===== config.mk =====
export PLATFORM = ihp-sg13g2
export DESIGN_NAME = qspi_fetch_seq
export DESIGN_NICKNAME = d
export VERILOG_FILES = /design/src/rtl/qspi_fetch_seq.sv
export SDC_FILE = /design/constraint.sdc
export NUM_CORES = 1
export LEC_CHECK = 0
export ABC_AREA = 1
export BUFFER_PORTS_ARGS = -buffer_cell sg13g2_buf_2
export CORE_MARGIN = 25
export CORE_UTILIZATION = 54
export DETAILED_ROUTE_END_ITERATION = 10
export PLACE_DENSITY = 0.87
export SLEW_MARGIN = 5
export SYNTH_ARGS = -nofsm -noshare
export SYNTH_HDL_FRONTEND = slang
export SYNTH_SLANG_ARGS = --single-unit

===== constraint.sdc =====
create_clock -name clk_i -period 3.6 [get_ports clk_i]
set_input_delay 0.36 -clock clk_i [delete_from_list [all_inputs] [get_ports clk_i]]
set_output_delay 0.36 -clock clk_i [all_outputs]
set_load 0.02 [all_outputs]

===== src/rtl/qspi_fetch_seq.sv =====
// Fetch sequencer: turns 32-bit word fetch requests into the qspi_core register
// sequence (config once, load address, start, poll DONE, read data).
module qspi_fetch_seq #(
  parameter logic [23:0] CFG_ADDR   = 24'h000000,
  parameter logic [31:0] CFG_WORD   = 32'h0F208182,
  parameter logic [23:0] FADDR_ADDR = 24'h000004,
  parameter logic [23:0] CTRL_ADDR  = 24'h000014,
  parameter logic [31:0] START_WORD = 32'h00000004,
  parameter logic [23:0] STAT_ADDR  = 24'h000008,
  parameter logic [23:0] DATA_ADDR  = 24'h00000C,
  parameter logic [15:0] TIMEOUT    = 16'd1024
) (
  input  logic        clk_i,
  input  logic        rst_ni,
  input  logic        req_valid_i,
  output logic        req_ready_o,
  input  logic [23:0] req_addr_i,
  output logic        rsp_valid_o,
  input  logic        rsp_ready_i,
  output logic [31:0] rsp_data_o,
  output logic        rsp_err_o,
  output logic        core_we_o,
  output logic        core_re_o,
  output logic [23:0] core_addr_o,
  output logic [31:0] core_wdata_o,
  input  logic [31:0] core_rdata_i
);

  typedef enum logic [3:0] {
    S_INIT, S_IDLE, S_WADDR, S_START, S_POLL, S_PWAIT, S_RDATA, S_DWAIT, S_RSP
  } state_e;

  state_e      state_q, state_d;
  logic        armed_q, armed_d;
  logic [23:0] addr_q, addr_d;
  logic [15:0] cnt_q, cnt_d;
  logic [15:0] cnt_inc;
  logic [31:0] data_q, data_d;
  logic        err_q, err_d;

  // armed_q is low only in the first cycle after reset, so the INIT write is
  // never driven while rst_ni is asserted and outputs stay zero in reset.
  always_ff @(posedge clk_i or negedge rst_ni) begin
    if (!rst_ni) begin
      state_q <= S_INIT;
      armed_q <= 1'b0;
      addr_q  <= '0;
      cnt_q   <= '0;
      data_q  <= '0;
      err_q   <= 1'b0;
    end else begin
      // NOTE: state registers use non-blocking assignment so every flop samples
      // the pre-edge values, independent of statement order.
      state_q <= state_d;
      armed_q <= armed_d;
      addr_q  <= addr_d;
      cnt_q   <= cnt_d;
      data_q  <= data_d;
      err_q   <= err_d;
    end
  end

  always_comb begin
    // NOTE: every signal assigned below gets a default first; a path that
    // leaves one unassigned would otherwise infer a latch.
    state_d      = state_q;
    armed_d      = 1'b1;
    addr_d       = addr_q;
    cnt_d        = cnt_q;
    data_d       = data_q;
    err_d        = err_q;
    req_ready_o  = 1'b0;
    rsp_valid_o  = 1'b0;
    core_we_o    = 1'b0;
    core_re_o    = 1'b0;
    core_addr_o  = '0;
    core_wdata_o = '0;
    cnt_inc      = (cnt_q == 16'hFFFF) ? cnt_q : cnt_q + 16'd1;

    unique case (state_q)
      S_INIT: begin
        if (armed_q) begin
          core_we_o    = 1'b1;
          core_addr_o  = CFG_ADDR;
          core_wdata_o = CFG_WORD;
          state_d      = S_IDLE;
        end
      end
      S_IDLE: begin
        req_ready_o = 1'b1;
        if (req_valid_i) begin
          addr_d  = req_addr_i;
          state_d = S_WADDR;
        end
      end
      S_WADDR: begin
        core_we_o    = 1'b1;
        core_addr_o  = FADDR_ADDR;
        core_wdata_o = {8'h00, addr_q};
        state_d      = S_START;
      end
      S_START: begin
        core_we_o    = 1'b1;
        core_addr_o  = CTRL_ADDR;
        core_wdata_o = START_WORD;
        cnt_d        = '0;
        state_d      = S_POLL;
      end
      S_POLL: begin
        core_re_o   = 1'b1;
        core_addr_o = STAT_ADDR;
        state_d     = S_PWAIT;
      end
      S_PWAIT: begin
        // DONE wins over timeout when it shows up on the last allowed poll.
        if (core_rdata_i[0]) begin
          state_d = S_RDATA;
        end else begin
          cnt_d = cnt_inc;
          if (cnt_inc >= TIMEOUT) begin
            data_d  = '0;
            err_d   = 1'b1;
            state_d = S_RSP;
          end else begin
            state_d = S_POLL;
          end
        end
      end
      S_RDATA: begin
        core_re_o   = 1'b1;
        core_addr_o = DATA_ADDR;
        state_d     = S_DWAIT;
      end
      S_DWAIT: begin
        data_d  = core_rdata_i;
        err_d   = 1'b0;
        state_d = S_RSP;
      end
      S_RSP: begin
        rsp_valid_o = 1'b1;
        if (rsp_ready_i) state_d = S_IDLE;
      end
      default: state_d = S_INIT;
    endcase
  end

  assign rsp_data_o = data_q;
  assign rsp_err_o  = err_q;

endmodule

# After elaboration in Yosys (flattened, before gate mapping)
# Cells that the tools add are included.
totals:
  out_inout_bits: 93
  wordCells: 54
  regBits: 78
op_classes:
  muxes: 23
  eq_ne: 14
  n_addsub: 1
  magnitude_cmp: 1
  reduce_logical: 9
op_table:
  columns: ["operator", "n"]
  rows:
  - ["$pmux 28 s3", 1]
  - ["$mux 32", 2]
  - ["$pmux 32 s2", 1]
  - ["$pmux 4 s9", 1]
  - ["$mux 16", 2]
  - ["$pmux 16 s2", 1]
  - ["$mux 28", 1]
  - ["$mux 4", 5]
  - ["$pmux 5 s4", 1]
  - ["$add 16x1->16 const B", 1]
  - ["$eq 16x16->1 const B", 1]
  - ["$eq 4x3->1 const B", 4]
  - ["$ge 16x11->1 const B", 1]
  - ["$ne 2x2->1 const B", 5]
  - ["$eq 4x2->1 const B", 2]
  - ["$mux 1", 6]
  - ["$reduce_and 3->1", 2]
  - ["$eq 4x1->1 const B", 1]
  - ["$eq 4x4->1 const B", 1]
  - ["$logic_not 4->1", 1]
  - ["$pmux 1 s2", 2]
  - ["$reduce_and 2->1", 2]
  - ["$reduce_bool 2->1", 2]
  - ["$reduce_or 2->1", 2]

# Depth between registers and ports, before layout
# Gate-level depths: netlist of the first run.
depth:
  depth_word: 6
  mapped_depth: 16
  ltp_nobuf: 15

# Least setup slack after synthesis of the first run
# No wires, ideal clock.
synth_path:
  path_type: "register to register"
  start: "register cnt_q[0]"
  end: "register err_q, in the netlist rsp_err_o"
  required_ps: 3482
  arrival_time_ps: 1660
  setup_ps: 118
  n_path_buf: 1
  stages_incl_launch_ff: 15
  setup_slack_ps: 1822
  cell_sequence: "dfrbpq_1 -> nand2_2 -> nor3_2 -> nand3_1 -> nor3_2 -> nand3_1 -> nor3_2 -> nand3_1 -> nand2_1 -> nor2b_1 -> nand2_1 -> nand2_2 -> buf_4 -> nand2_1 -> nand2_1"
synth_via:
  elab_chain_len: 5
  elab_cells_between_ends: 6
  cone_classes: "1 x add/sub; 1 x order compare; 2 x eq/ne; 1 x mux; 1 x reduce/logical"
synth_rtl:
  columns: ["item", "line", "source"]
  rows:
  - ["start: declaration", "36", "logic [15:0] cnt_q, cnt_d;"]
  - ["start signal: assignment", "57", "cnt_q <= cnt_d;"]
  - ["$add 16x1->16 / $eq 16x16->1 (equally long branches)", "78", "cnt_inc = (cnt_q == 16'hFFFF) ? cnt_q : cnt_q + 16'd1;"]
  - ["$mux 16 (*)", "78", null]
  - ["$ge 16x11->1 (*)", "120", "if (cnt_inc >= TIMEOUT) begin"]
  - ["$ne 2x2->1 (no line) (*)", null, null]
  - ["$reduce_and 3->1 (no line) (*)", null, null]
  - ["end signal: assignment", "59", "err_q <= err_d;"]
  - ["end: declaration", "39", "logic err_q, err_d;"]
# Every way passes the cells marked *; elsewhere a longest branch is shown, timed or not.
# A chain may end at the register's enable or synchronous reset.

# Worst setup path after layout of the first run
layout_path:
  start: "register cnt_q[0]"
  end: "register data_q[10], in the netlist rsp_data_o[10]"
layout_via:
  elab_chain_len: 5
  elab_cells_between_ends: 6
  cone_classes: "1 x add/sub; 1 x order compare; 2 x eq/ne; 1 x mux; 1 x reduce/logical"
layout_rtl:
  columns: ["item", "line", "source"]
  rows:
  - ["$add 16x1->16 / $eq 16x16->1 (equally long branches)", "78", null]
  - ["$mux 16 (*)", "78", null]
  - ["$ge 16x11->1 (*)", "120", null]
  - ["$ne 2x2->1 (no line) (*)", null, null]
  - ["$reduce_and 3->1 (no line) (*)", null, null]
  - ["end signal: assignment", "58", "data_q <= data_d;"]
  - ["end: declaration", "38", "logic [31:0] data_q, data_d;"]
# Marked as above.

==> flow_summary.json, run 1 <==
{
  "rows": 29,
  "gp_congestion": 0.5721,
  "cts_tree": "built",
  "clk_latency_ns": 0.33,
  "cp.required_ns": 3.81,
  "tap_cells": 0,
  "grt_max_degree": 17,
  "multi_input_area_um2": 2342,
  "cts_resized": 0,
  "drcViolationCount": 0,
  "ant_nets": 0,
  "violations": "fanout limit",
  "ys_ff_latch": 78,
  "muxShareOfSynthArea_pct": 4.883,
  "power_per_cell_area_nw_per_um2": 402.4,
  "grt_overflow": 0,
  "utilization_pct": 68.71,
  "fmaxAchievable_mhz": 406.4,
  "slew_headroom_pct": 87.52,
  "via_per_inst": 5.412,
  "cts_setup_buffers": 0,
  "synth-xor-area-share_pct": 1.736,
  "synth_top_area_share_pct": 57.14,
  "drt-initial-drc-count": 163,
  "yosysWarningCount": 1,
  "die-area_um2": 26010,
  "cp_max_fo": 8,
  "clk_path_buf_depth": 2,
  "yosys.area_share.simple_pct": 21.84,
  "clock-sinks": 78,
  "fillers": 566,
  "vias": 3101,
  "synth_largest_area_cell": "dfrbpq_1",
  "maxCapViolCount": 0,
  "hold_viol_final": 0,
  "synth_area_leaders": "dfrbpq_1 (57%), nand2_1 (13%), mux2_1 (4.9%), buf_1 (4.4%), o21ai_1 (4.3%)",
  "finalSetupViolCount": 0,
  "root_buffer": "buf_4",
  "cts_buffers": 17,
  "layout.cells.non_filler": 573,
  "maxSlewViolCount": 0,
  "fin_tns_setup_ns": 0,
  "wire_per_inst_um": 26.16,
  "nets": 633,
  "setup.worst_path.start_class": "flip-flop",
  "finClkSkew_ns": 0.003234,
  "diodes": 0,
  "synth_compound_area_share_pct": 6.565,
  "postSynthCellCount": 414,
  "grt_usage_pct": 7.765,
  "synth_area_per_cell_um2": 16.15,
  "core-area_um2": 12100,
  "hpwlAfterDp_um": 12520,
  "drv_fanout": 1,
  "power.static_leakage_uw": 0.2944,
  "clk_pin_slew_worst_paths_ns": 0.03,
  "drtPass1Iterations": 4,
  "grt_pass1_wl_um": 22380,
  "cts_hold_buf": 0,
  "ios": 153,
  "setup_slack_ns": 1.140,
  "netlist_area_um2": 6688,
  "dieWidth_um": 161.3,
  "h-tree-depth": 4,
  "finalCritPeriodShare_pct": 68.34,
  "fin_crit_ns": 2.460,
  "drt-total-wl_um": 14990,
  "start_util_pct": 55.26,
  "area_delta_synth_final_pct": 24.34,
  "synth.distinct_cells": 24,
  "path_class": "flip-flop to flip-flop",
  "port_buffers": 127,
  "first_global_vias": 3204,
  "final-seq-area_um2": 3821,
  "metal2_length_um": 8270,
  "wl_metal3_um": 6291,
  "dpl.cell_count": 554,
  "drive_gt1_share_pct": 26.18,
  "crit_arrival_ns": 2.67,
  "irDropWorstVdd_v": 0.004263,
  "chipHeight_um": 161.3,
  "dr_wl_metal4_um": 429,
  "ys_seq_area_share_pct": 57.14,
  "worst_pin_slew_ns": 0.3130,
  "rsz0062_at_grt": "no",
  "place_ws_ns": 1.196,
  "status": "finished with violations",
  "antenna_found_initial": 0,
  "synth_comb_area_leader": "simple AND/OR/NAND/NOR gates",
  "hp-class": "input port to flip-flop",
  "critPathCaptureType": "flip-flop"
}
-- per-layer routing --
| layer | track usage (%) | vias to the layer above | share of wire [%] |
|---|---|---|---|
| Metal5 | 0 | - | 0 |
| Metal4 | 0.3135 | 0 | 2.9 |
| Metal3 | 11.79 | 64 | 42 |
| Metal2 | 19.92 | 1405 | 55 |
| Metal1 | - | 1632 | - |
-- path summary, 6_finish.rpt --
path / slack (ns) / cells after the start / to / startpoint
max: 1.14 / 15 / rsp_data_o[10] / cnt_q[0]
min: 0.20 / 3 / rsp_data_o[26] / core_rdata_i[26]
max reg2reg: 1.14 / 15 / rsp_data_o[10] / cnt_q[0]
min reg2reg: 0.29 / 2 / rsp_data_o[7] / rsp_data_o[7]
max in group asynchronous: 2.33 / 5 / rsp_data_o[28] / rst_ni
min in group asynchronous: 0.24 / 1 / addr_q[13] / rst_ni
-- power by group --
group / switching, µW / internal, µW
Combinational: 574 / 413
Sequential: 125 / 1680
Clock: 215 / 336
Total: 913 / 2430
-- cell usage after synthesis --
| library cell | count |
|---|---|
| nand2_1 | 122 |
| dfrbpq_1 | 78 |
| buf_1 | 41 |
| o21ai_1 | 32 |
| inv_1 | 31 |
| nor2_1 | 22 |
| nor2b_1 | 21 |
| mux2_1 | 18 |
| a21oi_1 | 12 |
| nand3_1 | 7 |
| xnor2_1 | 7 |
| nor3_2 | 4 |
| buf_4 | 3 |
| nand2b_1 | 3 |
| a221oi_1 | 2 |
| and2_1 | 2 |
| nand2_2 | 2 |
| a22oi_1 | 1 |
| nor3_1 | 1 |
| nor4_1 | 1 |
| or2_1 | 1 |
| tiehi | 1 |
| tielo | 1 |
| xor2_1 | 1 |
-- sequential cells by signal (all words and copies together) (netlist names) --
name        flops
rsp_data_o     32
rsp_err_o       1
armed_q         1
cnt_q          16
state_q         4
addr_q         24
-- layout by cell type (no fill, tap or decap), drive strengths merged --
master and n:
a21oi 12, a221oi 2, a22oi 1, and2 2, buf 177, dfrbpq 78, inv 33, mux2 18
nand2 124, nand2b 3, nand3 7, nor2 22, nor2b 21, nor3 5, nor4 1, o21ai 32
or2 1, tiehi 1, tielo 25, xnor2 7, xor2 1
-- kinds of logic (layout without fill, tap and decap cells) --
kind of cell,after synthesis,count (layout)
buf+inv,75,210
simple gates,186,186
flops,78,78
mux,18,18
xor+xnor,8,8
compound gates,47,47
other cells,2,26
-- critical path, stage by stage, from the launching register on --
cell,delay [ns]
dfrbpq_1,0.21
nand2_2,0.09
nor3_2,0.14
nand3_1,0.24
nor3_2,0.16
nand3_1,0.15
nor3_2,0.15
nand3_1,0.20
nor3_2,0.28
nor2b_1,0.12
nand2_1,0.09
nand2_2,0.10
buf_1,0.14
buf_1,0.16
nand2_1,0.07
nand2_1,0.05
-- area by class of cell --
| class | instances | share of cell area (%) |
|---|---|---|
| tie cells | 26 | 2.269 |
| inverters | 31 | 2.029 |
| clock inverters | 2 | 0.1309 |
| repair buffers | 160 | 16.74 |
| clock buffers | 17 | 4.713 |
| multi-input cells | 259 | 28.17 |
| flip-flops and latches | 78 | 45.95 |
-- metrics by stage --
stage	area [µm²]	hold WS, ns	power, µW
floorplan	6862	0.2696	2422
global placement	7913	0.2753	2759
detailed placement	7913	0.2777	2808
CTS	8315	0.1804	3362
global route	8315	0.1674	3506
finish	8315	0.1960	3346
No activity file was read; power rests on OpenSTA's default activity.
==> inputs of run 2 (changes only) <==
CORE_UTILIZATION = 45   (was 54)
PLACE_DENSITY = 0.77   (was 0.87)
clock period = 2.1 ns   (was 3.6 ns; I/O delays follow)
==> flow_summary.json, run 2 (synthesis gave the netlist of run 1 again) <==
{
  "h-tree-depth": 4,
  "maxCapViolCount": 0,
  "hpwlAfterDp_um": 12660,
  "drt-initial-drc-count": 106,
  "area_delta_synth_final_pct": 26.48,
  "final_area_um2": 8459,
  "cts_hold_buf": 0,
  "drcViolationCount": 0,
  "slew_headroom_pct": 87.70,
  "ant_nets": 0,
  "antenna_found_initial": 0,
  "diodes": 0,
  "grt_pass1_wl_um": 21800,
  "core-area_um2": 14230,
  "violations": "fanout limit",
  "fmaxAchievable_mhz": 517.4,
  "drive_gt1_share_pct": 27.30,
  "wire_per_inst_um": 25.87,
  "dpl.cell_count": 560,
  "r2r_start": "cnt_q[0]",
  "drt-total-wl_um": 15160,
  "grt_max_degree": 17,
  "clock-sinks": 78,
  "clk_path_buf_depth": 2,
  "irDropWorstVdd_v": 0.01275,
  "setup.worst_path.start_class": "flip-flop",
  "die-area_um2": 29550,
  "cp-startpoint": "cnt_q[0]",
  "finalSetupViolCount": 0,
  "cp_max_fo": 8,
  "grt_usage_pct": 6.769,
  "port_buffers": 127,
  "clk_latency_ns": 0.33,
  "layout_common_cells": "buf_2 (131), nand2_1 (121), dfrbpq_1 (76)",
  "path_class": "flip-flop to flip-flop",
  "power_per_cell_area_nw_per_um2": 679.2,
  "chipHeight_um": 171.9,
  "post_dp_cell_area_um2": 7958,
  "cp.required_ns": 2.31,
  "nets": 646,
  "root_buffer": "buf_4",
  "layout.cells.non_filler": 586,
  "hold_viol_final": 0,
  "crit_arrival_ns": 2.15,
  "first_global_vias": 3170,
  "cts_tree": "built",
  "vias": 3083,
  "gp_congestion": 0.5704,
  "start_util_pct": 47.00,
  "critPathCaptureType": "flip-flop",
  "dieWidth_um": 171.9,
  "maxSlewViolCount": 0,
  "multi_input_area_um2": 2357,
  "power.static_leakage_uw": 0.4079,
  "final_common_cell": "buf_2",
  "cts_buffers": 17,
  "worst_pin_slew_ns": 0.3085,
  "tap_cells": 0,
  "drv_fanout": 1,
  "finClkSkew_ns": 0.003752,
  "finalCritPeriodShare_pct": 92.04,
  "status": "finished with violations",
  "rows": 31,
  "via_per_inst": 5.261,
  "final-seq-area_um2": 3825,
  "grt_overflow": 0,
  "ios": 153,
  "hp-class": "input port to flip-flop",
  "fin_tns_setup_ns": 0,
  "drtPass1Iterations": 4,
  "fin_crit_ns": 1.933,
  "fillers": 783,
  "hp-start": "core_rdata_i[22]",
  "clk_pin_slew_worst_paths_ns": 0.03,
  "largest_register_ffs": 32
}
-- run 2: cell count changes in the layout (fill, tap and decap cells not counted) --
cell      before  now
dfrbpq_1      78   76
nand2_1      122  121
nor4_2         0    1
nor4_1         1    0
nand2_2        2    3
buf_2        127  131
dfrbpq_2       0    2
buf_8         16   17
buf_4          1    2
buf_1         33   40
-- run 2: final cells by class --
class	instances	share of cell area, %
Sequential cell	78	45.22
Clock inverter	2	0.1287
Tie cell	26	2.231
Timing Repair Buffer	173	17.93
Multi-Input combinational cell	259	27.86
Clock buffer	17	4.633
Inverter	31	1.995
-- run 2: critical path: stages (launching register included) --
cell	delay [ns]
dfrbpq_2	0.20
nand2_2	0.08
nor3_2	0.13
nand3_1	0.15
nor3_2	0.16
nand3_1	0.14
nor3_2	0.16
nand3_1	0.13
buf_1	0.10
nand2_1	0.04
nor2b_1	0.13
nand2_2	0.09
nand2_2	0.09
buf_2	0.14
nand2_1	0.06
nand2_1	0.03
-- run 2: worst paths after layout --
| kind | to | slack [ns] | depth (start not counted) |
|---|---|---|---|
| setup / recovery | rsp_data_o[28] | 0.17 | 15 |
| hold / removal | rsp_data_o[22] | 0.04 | 3 |
| setup reg to reg | rsp_data_o[28] | 0.17 | 15 |
| hold reg to reg | rsp_data_o[10] | 0.28 | 2 |
| max in group asynchronous | rsp_data_o[24] | 1.31 | 4 |
| min in group asynchronous | addr_q[19] | 0.26 | 2 |
-- run 2: routing by layer --
layer	part of all wire (%)	up-vias	GRT usage [%]	routed length, µm
Metal5	0	-	0	0
Metal4	1.6	0	0	245
Metal3	43	56	10.50	6447
Metal2	56	1369	17.35	8465
Metal1	-	1658	-	-
-- run 2: timing repair --
| action | 4_1_cts | 5_1_grt |
|---|---|---|
| resized for setup | 0 | 12 |
| setup buffers | 0 | 7 |
| setup endpoints to repair | 0 | 37 |
-- run 2: where the power goes --
group / switching (µW) / total (µW) / internal (µW)
clock network: 371 / 947 / 576
logic: 973 / 1700 / 727
registers: 209 / 3100 / 2890
-- run 2: per-stage QoR --
step                util [%]  power (µW)  hold WS, ns  setup slack (ns)
floorplan                  -        4151       0.2696            0.3221
global placement       55.92        4750       0.2755            0.1555
detailed placement     55.92        4811       0.2789           0.01642
CTS                    58.75        5761      0.02830         0.0003861
global route           59.44        6054      0.01295         -0.004067
finish                 59.44        5746      0.04338            0.1672
==> inputs of run 3 (changes only) <==
BUFFER_PORTS_ARGS = -buffer_cell sg13g2_buf_1   (was -buffer_cell sg13g2_buf_2)
==> flow_summary.json, run 3 (synthesis gave the netlist of run 1 again) <==
{
  "chipHeight_um": 171.9,
  "antenna_found_initial": 0,
  "critPathCaptureType": "flip-flop",
  "drive_gt1_share_pct": 5.489,
  "final_common_cell": "buf_1",
  "gp_congestion": 0.5695,
  "cp.required_ns": 2.31,
  "cts_tree": "built",
  "power.static_leakage_uw": 0.4175,
  "post_dp_cell_area_um2": 7704,
  "utilization_pct": 57.61,
  "finalSetupViolCount": 0,
  "crit_arrival_ns": 2.15,
  "rsz0062_at_grt": "yes",
  "die-area_um2": 29550,
  "intPower_uw": 4082,
  "drv_fanout": 1,
  "hpwlAfterDp_um": 12170,
  "wire_per_inst_um": 24.87,
  "drt-initial-drc-count": 126,
  "power.share.clock_pct": 16.8,
  "layout.cells.non_filler": 583,
  "clk_latency_ns": 0.33,
  "fmaxAchievable_mhz": 515.0,
  "r2r_start": "cnt_q[0]",
  "area_delta_synth_final_pct": 22.57,
  "cts_hold_buf": 0,
  "p_comb_share_pct": 28.2,
  "grt_usage_pct": 6.563,
  "h-tree-depth": 4,
  "grt_max_degree": 17,
  "reg2reg_depth": 15,
  "ant_nets": 0,
  "min_path_cells": 3,
  "finClkSkew_ns": 0.003470,
  "clk_pin_slew_worst_paths_ns": 0.03,
  "drt-total-wl_um": 14500,
  "root_buffer": "buf_4",
  "fin_crit_ns": 1.942,
  "maxSlewViolCount": 0,
  "core-area_um2": 14230,
  "cp_max_fo": 8,
  "clk_path_buf_depth": 2,
  "hp-class": "input port to flip-flop",
  "clock-sinks": 78,
  "violations": "fanout limit",
  "status": "finished with violations",
  "grt_pass1_wl_um": 21150,
  "diodes": 0,
  "layout_common_cells": "buf_1 (164), nand2_1 (121), dfrbpq_1 (78)",
  "irDropWorstVdd_v": 0.01593,
  "start_util_pct": 47.00,
  "cts_buffers": 17,
  "finalCritPeriodShare_pct": 92.47,
  "regToRegSetupSlack_ns": 0.16,
  "worst_pin_slew_ns": 0.2723,
  "hp-start": "core_rdata_i[27]",
  "rows": 31,
  "power.share.switching_pct": 27.36,
  "maxCapViolCount": 0,
  "dieWidth_um": 171.9,
  "path_class": "flip-flop to flip-flop",
  "port_buffers": 127,
  "hold_viol_final": 0,
  "dpl.cell_count": 557,
  "setup.worst_path.start_class": "flip-flop",
  "slew_headroom_pct": 89.14,
  "nets": 643,
  "ios": 153,
  "grt_overflow": 0,
  "tap_cells": 0,
  "largest_register_ffs": 32,
  "via_per_inst": 5.115,
  "power_switching_uw": 1538,
  "whs_endpoint": "rsp_data_o[27]",
  "vias": 2982,
  "seq_power_share_pct": 55.0,
  "drtPass1Iterations": 4,
  "power_per_cell_area_nw_per_um2": 685.5,
  "r2r-end": "rsp_data_o[19]",
  "first_global_vias": 3131,
  "drcViolationCount": 0,
  "final_area_um2": 8197
}
run 3: metal layers:
layer | vias to the layer above | global-route usage (%) | wire, µm
Metal5 | - | 0 | 10
Metal2 | 1301 | 16.23 | 7900
Metal1 | 1653 | - | -
Metal3 | 26 | 10.64 | 6413
Metal4 | 2 | 0 | 174
run 3: power by group through the flow:
stage | sequential [µW] | clock, µW | combinational (µW)
CTS | 3100 | 960 | 1580
global placement | 3100 | 0 | 1530
global route | 3150 | 1020 | 1750
finish | 3090 | 945 | 1580
floorplan | 3210 | 0 | 939
detailed placement | 3110 | 0 | 1580
run 3: stage by stage:
| step | hold slack, ns | setup TNS (ns) | setup slack, ns | power (µW) |
|---|---|---|---|---|
| final | 0.04259 | 0 | 0.1581 | 5620 |
| after global routing | 0.01708 | -0.03895 | -0.01474 | 5921 |
| after CTS | 0.02585 | 0 | 0.02121 | 5640 |
| after detailed placement | 0.2780 | 0 | 0.03560 | 4688 |
| after global placement | 0.2746 | 0 | 0.1622 | 4634 |
| after floorplan | 0.2696 | 0 | 0.3221 | 4151 |
run 3: worst max path at each step:
| stage | startpoint | end | slack [ns] | depth (start not counted) |
|---|---|---|---|---|
| after CTS | cnt_q[0] | rsp_data_o[26] | 0.02 | 14 |
| after floorplan | cnt_q[0] | rsp_err_o | 0.32 | 14 |
| after detailed placement | cnt_q[0] | rsp_data_o[26] | 0.04 | 14 |
| final | cnt_q[0] | rsp_data_o[19] | 0.16 | 15 |
| after global routing | cnt_q[0] | rsp_data_o[26] | -0.01 | 16 |
| after global placement | cnt_q[0] | rsp_data_o[24] | 0.16 | 16 |
run 3: timing repair:
| item | 4_1_cts | 5_1_grt |
|---|---|---|
| gates resized for setup | 0 | 11 |
| endpoints found under the setup margin | 0 | 39 |
| setup buffers | 0 | 7 |
run 3: area by class of cell:
| type | count | area, µm² |
|---|---|---|
| clock buffers | 17 | 391.9 |
| clock inverters | 2 | 10.89 |
| fillers | 789 | 6033 |
| inverters | 31 | 168.7 |
| multi-input cells | 259 | 2361 |
| flip-flops and latches | 78 | 3821 |
| tie cells | 26 | 188.7 |
| repair buffers | 170 | 1256 |
run 3: critical path: stages (launching register included):
cell      delay [ns]
dfrbpq_1        0.21
nand2_2         0.09
nor3_2          0.15
nand3_1         0.15
nor3_2          0.13
nand3_1         0.14
nor3_2          0.14
nand3_1         0.20
buf_1           0.12
nand2_1         0.06
nor2_1          0.06
nand2_2         0.05
nand2_2         0.09
buf_2           0.13
nand2_1         0.04
nand2_1         0.05
